[src/rtl/gemm_pkg.sv]
// gemm_pkg: shared operand-loader defaults and loader state encoding.
// Optional framing checks in the loader are enabled by GEMM_LOADER_LAST_CHECK_EN.
package gemm_pkg;
   localparam int DATA_WIDTH_D    = 32;
   localparam int MATRIX_WIDTH_D  = 4;
   localparam int MATRIX_HEIGHT_D = 4;
   typedef enum logic [2:0] {
      LD_ALPHA,
      LD_BETA,
      LD_A,
      LD_B,
      LD_C,
      HOLD,
      DRAIN
   } ld_state_t;
endpackage

[src/rtl/gemm_idx_counter.sv]
// gemm_idx_counter: matrix element index counter that wraps at COUNT-1.
// Ports: i_clk, i_rst (sync, active high), i_clr (sync clear), i_en (advance),
//        o_idx (current element index), o_tc (index is COUNT-1).
module gemm_idx_counter #(
   parameter  int COUNT = 16,
   localparam int W     = COUNT > 1 ? $clog2(COUNT) : 1
) (
   input  logic         i_clk,
   input  logic         i_rst,
   input  logic         i_clr,
   input  logic         i_en,
   output logic [W-1:0] o_idx,
   output logic         o_tc
);
   logic [W-1:0] r_idx;
   assign o_idx = r_idx;
   assign o_tc  = r_idx == W'(COUNT - 1);
   always_ff @(posedge i_clk) begin
      if (i_rst || i_clr) r_idx <= '0;
      else if (i_en) r_idx <= o_tc ? '0 : r_idx + W'(1);
   end
endmodule

[src/rtl/gemm_operand_loader.sv]
// gemm_operand_loader: deserialises alpha, beta, A, B, C from a word stream into GEMM operands.
// Ports: iclk, irst (sync, active high); s_data/s_valid/s_ready/s_last inbound stream;
//        alpha, beta, a_matrix, b_matrix, c_matrix operands; op_valid/op_ready handoff;
//        frame_err sticky framing error.
// Macro GEMM_LOADER_LAST_CHECK_EN enables s_last framing checks and the DRAIN state.
module gemm_operand_loader
   import gemm_pkg::*;
#(
   parameter int DATA_WIDTH    = DATA_WIDTH_D,
   parameter int MATRIX_WIDTH  = MATRIX_WIDTH_D,
   parameter int MATRIX_HEIGHT = MATRIX_HEIGHT_D
) (
   input  logic                  iclk,
   input  logic                  irst,
   input  logic [DATA_WIDTH-1:0] s_data,
   input  logic                  s_valid,
   output logic                  s_ready,
   input  logic                  s_last,
   output logic [DATA_WIDTH-1:0] alpha,
   output logic [DATA_WIDTH-1:0] beta,
   output logic [DATA_WIDTH-1:0] a_matrix [0:MATRIX_HEIGHT-1][0:MATRIX_WIDTH-1],
   output logic [DATA_WIDTH-1:0] b_matrix [0:MATRIX_HEIGHT-1][0:MATRIX_WIDTH-1],
   output logic [DATA_WIDTH-1:0] c_matrix [0:MATRIX_HEIGHT-1][0:MATRIX_WIDTH-1],
   output logic                  op_valid,
   input  logic                  op_ready,
   output logic                  frame_err
);
   localparam int ELEMS = MATRIX_WIDTH * MATRIX_HEIGHT;
   localparam int IW    = ELEMS > 1 ? $clog2(ELEMS) : 1;
   localparam int RW    = MATRIX_HEIGHT > 1 ? $clog2(MATRIX_HEIGHT) : 1;
   localparam int CW    = MATRIX_WIDTH > 1 ? $clog2(MATRIX_WIDTH) : 1;

   ld_state_t             r_state;
   logic                  r_s_ready;
   logic                  r_op_valid;
   logic [DATA_WIDTH-1:0] r_alpha;
   logic [DATA_WIDTH-1:0] r_beta;
   logic [DATA_WIDTH-1:0] r_a [0:MATRIX_HEIGHT-1][0:MATRIX_WIDTH-1];
   logic [DATA_WIDTH-1:0] r_b [0:MATRIX_HEIGHT-1][0:MATRIX_WIDTH-1];
   logic [DATA_WIDTH-1:0] r_c [0:MATRIX_HEIGHT-1][0:MATRIX_WIDTH-1];
   logic                  w_acc;
   logic                  w_abort;
   logic                  w_tc;
   logic [IW-1:0]         w_idx;
   logic [RW-1:0]         w_row;
   logic [CW-1:0]         w_col;

   assign w_acc    = s_valid && r_s_ready;
   assign w_row    = RW'(int'(w_idx) / MATRIX_WIDTH);
   assign w_col    = CW'(int'(w_idx) % MATRIX_WIDTH);
   assign s_ready  = r_s_ready;
   assign op_valid = r_op_valid;
   assign alpha    = r_alpha;
   assign beta     = r_beta;
   assign a_matrix = r_a;
   assign b_matrix = r_b;
   assign c_matrix = r_c;

`ifdef GEMM_LOADER_LAST_CHECK_EN
   logic r_frame_err;
   assign frame_err = r_frame_err;
   // s_last on any word except the final C word cuts the frame short
   assign w_abort   = w_acc && s_last && r_state != DRAIN && !(r_state == LD_C && w_tc);
`else
   logic w_unused_last;
   assign w_unused_last = s_last;
   assign frame_err     = 1'b0;
   assign w_abort       = 1'b0;
`endif

   gemm_idx_counter #(.COUNT(ELEMS)) u_idx (
      .i_clk (iclk),
      .i_rst (irst),
      .i_clr (w_abort),
      .i_en  (w_acc && !w_abort && (r_state == LD_A || r_state == LD_B || r_state == LD_C)),
      .o_idx (w_idx),
      .o_tc  (w_tc)
   );

   always_ff @(posedge iclk) begin
      if (irst) begin
         r_state    <= LD_ALPHA;
         r_s_ready  <= 1'b0;
         r_op_valid <= 1'b0;
         r_alpha    <= '0;
         r_beta     <= '0;
         for (int i = 0; i < MATRIX_HEIGHT; i++)
            for (int j = 0; j < MATRIX_WIDTH; j++) begin
               r_a[i][j] <= '0;
               r_b[i][j] <= '0;
               r_c[i][j] <= '0;
            end
`ifdef GEMM_LOADER_LAST_CHECK_EN
         r_frame_err <= 1'b0;
`endif
      end else begin
         r_s_ready <= 1'b1;
`ifdef GEMM_LOADER_LAST_CHECK_EN
         if (w_abort) begin
            r_state     <= LD_ALPHA;
            r_frame_err <= 1'b1;
         end else
`endif
         case (r_state)
            LD_ALPHA: if (w_acc) begin
               r_alpha <= s_data;
               r_state <= LD_BETA;
            end
            LD_BETA: if (w_acc) begin
               r_beta  <= s_data;
               r_state <= LD_A;
            end
            LD_A: if (w_acc) begin
               r_a[w_row][w_col] <= s_data;
               if (w_tc) r_state <= LD_B;
            end
            LD_B: if (w_acc) begin
               r_b[w_row][w_col] <= s_data;
               if (w_tc) r_state <= LD_C;
            end
            LD_C: if (w_acc) begin
               r_c[w_row][w_col] <= s_data;
               if (w_tc) begin
`ifdef GEMM_LOADER_LAST_CHECK_EN
                  if (!s_last) begin
                     r_state     <= DRAIN;
                     r_frame_err <= 1'b1;
                  end else
`endif
                  begin
                     r_state    <= HOLD;
                     r_op_valid <= 1'b1;
                     r_s_ready  <= 1'b0;
                  end
               end
            end
            HOLD: if (op_ready) begin
               r_state    <= LD_ALPHA;
               r_op_valid <= 1'b0;
            end else r_s_ready <= 1'b0;
`ifdef GEMM_LOADER_LAST_CHECK_EN
            DRAIN: if (w_acc && s_last) r_state <= LD_ALPHA;
`endif
            default: r_state <= LD_ALPHA;
         endcase
      end
   end
endmodule

[config.mk]
export PLATFORM = ihp-sg13g2
export DESIGN_NAME = gemm_operand_loader
export DESIGN_NICKNAME = d
export VERILOG_FILES = /design/src/rtl/gemm_pkg.sv /design/src/rtl/gemm_idx_counter.sv /design/src/rtl/gemm_operand_loader.sv
export SDC_FILE = /design/constraint.sdc
export NUM_CORES = 2
export LEC_CHECK = 0
export BUFFER_PORTS_ARGS = -buffer_cell sg13g2_buf_4
export CORE_MARGIN = 22
export CORE_UTILIZATION = 35
export DETAILED_ROUTE_END_ITERATION = 8
export GPL_ROUTABILITY_DRIVEN = 0
export PLACE_DENSITY = 0.61
export REMOVE_ABC_BUFFERS = 1
export SYNTH_ARGS = -nofsm -noshare
export SYNTH_HDL_FRONTEND = slang
export SYNTH_HIERARCHICAL = 1
export SYNTH_SLANG_ARGS = --single-unit
[constraint.sdc]
create_clock -name iclk -period 3.5 [get_ports iclk]
set_input_delay 0 -clock iclk [delete_from_list [all_inputs] [get_ports iclk]]
set_output_delay 0 -clock iclk [all_outputs]
set_load 0.02 [all_outputs]
---- Yosys cells after proc, flatten, opt, wreduce, memory -nomap -nowiden ----
Cells that the tools add are included.
storage, ports and cells
  word-level logic and storage cells ...... 117
  output and inout port bits .............. 1603
  input port bits ......................... 37
  register bits after elaboration ......... 1609
cells by class
  reduce and logical (&&, ||, !) cells .... 15
  bitwise logic cells ..................... 2
  magnitude comparators ................... 4
  multiplexer cells ....................... 26
  add/subtract/negate cells ............... 1
  equal/unequal tests ..................... 15
operators by type and width
  kind                   number
  $bwmux W512            3
  $demux W128 S2         1
  $mux W128              1
  $demux W32 S2          1
  $mux W32               1
  $mux W3                9
  $pmux W3 S6            1
  $ne A2 B2 Y1 const B   6
  $reduce_and A2 Y1      5
  $reduce_and A9 Y1      1
  $eq A3 B2 Y1 const B   2
  $eq A3 B3 Y1 const B   2
  $ge A3 B3 Y1 const B   2
  $lt A3 B1 Y1 const B   2
  $mux W1                6
  $ne A2 B1 Y1 const B   3
  $not A2 Y3             2
  $add A4 B1 Y4 const B  1
  $eq A4 B4 Y1 const B   1
  $logic_and A1 B1 Y1    4
  $mux W4                1
  $pmux W1 S2            2
  $reduce_and A4 Y1      1
  $eq A3 B1 Y1 const B   1
  other kinds (3)        4

---- Depth between registers and ports, before layout ----
  depth after elaboration ................. 8
  depth in mapped cells ................... 10
  mapped depth without buffers ............ 7

---- Cells and area by module ----
Netlist, hierarchy kept.
modules (own cells, without submodules)
  module               area each (µm²)  cells an instance  instances  sequential area each (µm²)
  gemm_operand_loader  128074.8         5716               1          78627.0
  gemm_idx_counter     346.6            17                 1          196.0

---- Least setup slack after synthesis ----
No wires, ideal clock.
  path type ............................... register -> register
  from .................................... reg r_state[2]
  to ...................................... reg r_a, in the netlist a_matrix[315]
  path slack .............................. 2.254 ns
  cell stages (with the launch flop) ...... 11
  data arrival time ....................... 1.120 ns
  setup time .............................. 0.126 ns
  required time ........................... 3.374 ns
  path buffers ............................ 6
  period minus slack after synthesis ...... 1.246 ns
  cell sequence ........................... dfrbpq_1 -> buf_16 -> nand3b_1 -> buf_4 -> buf_16 -> buf_16 -> or4_1 -> buf_8 -> buf_16 -> nand3b_1 -> o21ai_1
between the ends
  longest elaborated chain between the ends .. 2
ends and longest elaborated chain
  what                                line                        text
  start: declaration                  gemm_operand_loader.sv:33   ld_state_t r_state;
  start signal: assignment            gemm_operand_loader.sv:82   r_state <= LD_ALPHA;
  start signal: assignment            gemm_operand_loader.sv:107  r_state <= LD_BETA;
  start signal: assignment            gemm_operand_loader.sv:111  r_state <= LD_A;
  $eq A3 B2 Y1                        gemm_operand_loader.sv:104  case (r_state)
  $reduce_and A2 Y1 (no source line)  --
  end signal: indexed assignment      gemm_operand_loader.sv:114  r_a[w_row][w_col] <= s_data;
  end: declaration                    gemm_operand_loader.sv:38   logic [DATA_WIDTH-1:0] r_a [0:MATRIX_HEIGHT-1][0:MATRIX_WIDTH-1];
Every way passes these cells.
A chain may end at the register's enable or synchronous reset.

---- Final worst setup path ----
  from .................................... reg u_idx.r_idx[2] (netlist: u_idx/o_idx[2])
  to ...................................... reg r_a, in the netlist a_matrix[229]
between the ends
  longest elaborated chain between the ends .. 6
  elaborated cells on any way between the ends .. 7
  those cells by class .................... order compare (2); mux (3); bitwise (1); reduce/logical (1)
ends and longest elaborated chain
  what                                                                       line                        text
  start: declaration                                                         gemm_idx_counter.sv:15      logic [W-1:0] r_idx;
  start signal: assignment                                                   gemm_idx_counter.sv:20      else if (i_en) r_idx <= o_tc ? '0 : r_idx + W'(1);
  $not A2 Y3 (not written as such) (*)                                       gemm_operand_loader.sv:114
  $ge A3 B3 Y1 (not written as such) / $lt A3 B1 Y1 (equally long branches)  gemm_operand_loader.sv:114
  $logic_and A1 B1 Y1 (not written as such)                                  gemm_operand_loader.sv:114
  $mux W128 (not written as such)                                            gemm_operand_loader.sv:114
  $demux W128 S2 (*)                                                         gemm_operand_loader.sv:114
  $bwmux W512 (*)                                                            gemm_operand_loader.sv:114
Mark *: on every way between the ends. The rest lies on a longest branch, timed or not.

==> results.cfg <==
[run_status]
status = finished with violations
violations = fanout limit

[timing]
period_share_pct = 64.2
fmax_mhz = 445
tightestPinTransition_ps = 1280
setup_tns_ps = 0
max-slew-margin-rel_pct = 48.9
final_max_slew_viol_count = 0
fanout_violations = 1
skew_ps = 22.5
rsz0062_at_grt = false
layout_min_cycle_time_ps = 2250
finalSetupViolations = 0
hold-worst-slack_ps = 250
finalHoldViolCount = 0

[power_and_ir_drop]
vdd_drop_max_mv = 9.70
powerDensity_mw_per_mm2 = 248
p_leak_nw = 13400
finalPower_mw = 43.0

[hold_path]
hold_end = c_matrix[51]$_SDFFE_PP0P_
hold_path_depth = 4
hold_path.class = in2reg
worstHoldStart = s_data[19]

[worst_setup_path]
cpMostUsedCell = buf_1
worstPathArrival_ps = 2560
cpMaxStageDelayCell = or4_1
reg2regPathDepth = 9
critPathKind = reg2reg
critPathCaptureType = flip-flop
path_max_fanout = 8
cp-start-kind = flip-flop
r2r-start = u_idx/o_idx[2]$_SDFFE_PP0P_
crit_required_ps = 3810
cpPeakStageDelay_ps = 410
r2r_end = a_matrix[229]$_SDFFE_PP0P_
path_cells = buf_1 > nand2b_1 > buf_1 > or4_1 > buf_1 > buf_1 > buf_1 > nand3b_1 > o21ai_1
regToRegSetupSlack_ps = 1250

[clocking]
ctsHtreeMaxLevel = 5
ctsResizeCount = 0
cts_sinks = 1609
clk_latency_ps = 460
cts_tree = done
clkTransAtPathRegs_ps = 30
cts-root-buf = buf_16
numCtsBuffers = 251
clock_path_buffers = 4

[floorplanning]
die_w_um = 650
io_pins = 1640
start_util_pct = 35.1
coreArea_mm2 = 0.366
dieArea_mm2 = 0.422
fp-row-count = 160
n_tap_cell = 0
die_h_um = 650

[detailed_routing]
first_pass_iters = 5
wl_mm = 443
wl_per_cell_um = 46.5
vias = 55700
routed_via_density = 5.85
drt-initial-drc-count = 3869
ant_nets = 0
route.detailed.drc = 0

[synth]
ys.flop_type = dfrbpq_1
synth_area_leaders = dfrbpq_1 (61%), nand3b_1 (11%), o21ai_1 (8.2%)
syn-instance-count = 5733
ys_warn_count = 4
avgSynthCellArea_um2 = 22.4
yosysUniqueCellTypes = 34
synth_top_area_cell = dfrbpq_1
yosys.cell_count.top_type = dfrbpq_1
yosysSeqAreaShare_pct = 61.4
ys_ff_latch = 1609
synth_top_cells_by_count = dfrbpq_1 (1609), o21ai_1 (1157), nand3b_1 (1154), nor2b_1 (483), mux2_1 (448)
synth_top_area_share_pct = 61.4
syn_area_mm2 = 0.128

[global_route]
grt_pass1_vias = 56300
grt_max_degree = 17
grt_pass1_wl_mm = 582
antenna_found_initial = 11
grtUsageTotal_pct = 13.0
overflow = 0

[placed_design]
port-buffer-count = 1637
dp_hpwl_mm = 361
placed_cell_area_mm2 = 0.161
placed_cells = 9227

[run]
maxCapViolations = 0

[layout]
post_route_cells_drive_above_1_share_pct = 20.9
nets = 9553
finalNonFillerCells = 9526
diodes = 0
postLayoutCellArea_mm2 = 0.173
syn_to_final_growth_pct = 35.0
-- layout make-up --
class	instances	area (um2)
sequential	1609	78800
fill	20500	193000
tie	1614	11700
multi-input combinational	3387	39200
inverter	3	18.1
clock buffer	262	11900
timing repair buffer	2650	31800
clock inverter	1	7.26
-- cells by family (layout without fill, tap and decap cells) --
family          Yosys count  after routing  synth area share, %
xor+xnor                  4              4               0.0452
flops                  1609           1609                 61.4
mux                     448            448                 6.33
compound gates         1163           1163                 8.22
simple gates           1772           1772                 15.9
buf+inv                 734           2916                 8.10
other cells               3           1614               0.0170
-- cell usage in the layout (no fill, tap or decap) --
cell	n
buf_4	1660
dfrbpq_1	1609
tiehi	1609
o21ai_1	1157
nand3b_1	1154
buf_1	898
nor2b_1	483
mux2_1	448
buf_16	262
buf_2	53
nand2b_1	40
dlygate4sd3_1	36
or4_1	28
nor2_1	17
nand2_1	13
nand4_1	9
nand2_2	8
nor3_1	5
tielo	5
and2_1	4
a21oi_1	4
nand3_1	3
buf_8	3
xor2_1	3
inv_1	2
inv_2	2
or2_1	2
and4_1	2
nor2b_2	1
and3_2	1
nor4_2	1
a221oi_1	1
a22oi_1	1
xnor2_1	1
nor3_2	1
-- worst max path at each step --
stage                                     start                         end  depth (start not counted)  slack [ps]
detailed placement                         irst  b_matrix[210]$_SDFFE_PP0P_                          8        1110
global placement                           irst   b_matrix[75]$_SDFFE_PP0P_                          8        1120
global route        u_idx/o_idx[2]$_SDFFE_PP0P_  a_matrix[207]$_SDFFE_PP0P_                         10        1150
finish              u_idx/o_idx[2]$_SDFFE_PP0P_  a_matrix[229]$_SDFFE_PP0P_                          9        1250
floorplan                    s_ready$_SDFF_PP0_      alpha[10]$_SDFFE_PP0P_                          3         890
CTS                          s_ready$_SDFF_PP0_  c_matrix[204]$_SDFFE_PP0P_                          7        1180
-- what timing repair did --
item                                   in CTS  in global routing
setup buffers                               0                  0
endpoints found under the hold margin     267                  0
hold buffers                               36                  0
-- registers in the layout, summed over array words and instances (netlist names) --
signal	cells
alpha	32
c_matrix	512
s_ready	1
a_matrix	512
u_idx/o_idx	4
b_matrix	512
r_state	3
op_valid	1
beta	32
-- per-layer routing --
metal   GRT usage [%]  routed length [um]  vias up
Metal5         0.0816                 836        -
Metal4          0.481               14300       27
Metal2           29.5              217000    27200
Metal1              -                   -    27200
Metal3           22.4              211000     1336
-- power breakdown --
part	total (mW)	internal [mW]	switching, mW
Combinational	1.29	0.400	0.893
Clock	16.7	10.9	5.84
Sequential	25.0	24.9	0.0158
-- worst max-delay path: cells and delay by family, from the launching register on --
kind / cells / cell delay, ps
AOI/OAI and AO/OA: 1 / 60
buffers and inverters: 5 / 1140
DFF: 1 / 180
and+or+nand+nor: 3 / 730
-- stage by stage --
stage / util [%] / worst slack (ps)
floorplan: - / 892
global placement: 44.0 / 1120
detailed placement: 44.0 / 1110
CTS: 47.4 / 1180
global route: 47.4 / 1150
finish: 47.4 / 1250
Power figures use the tool's default switching activity.
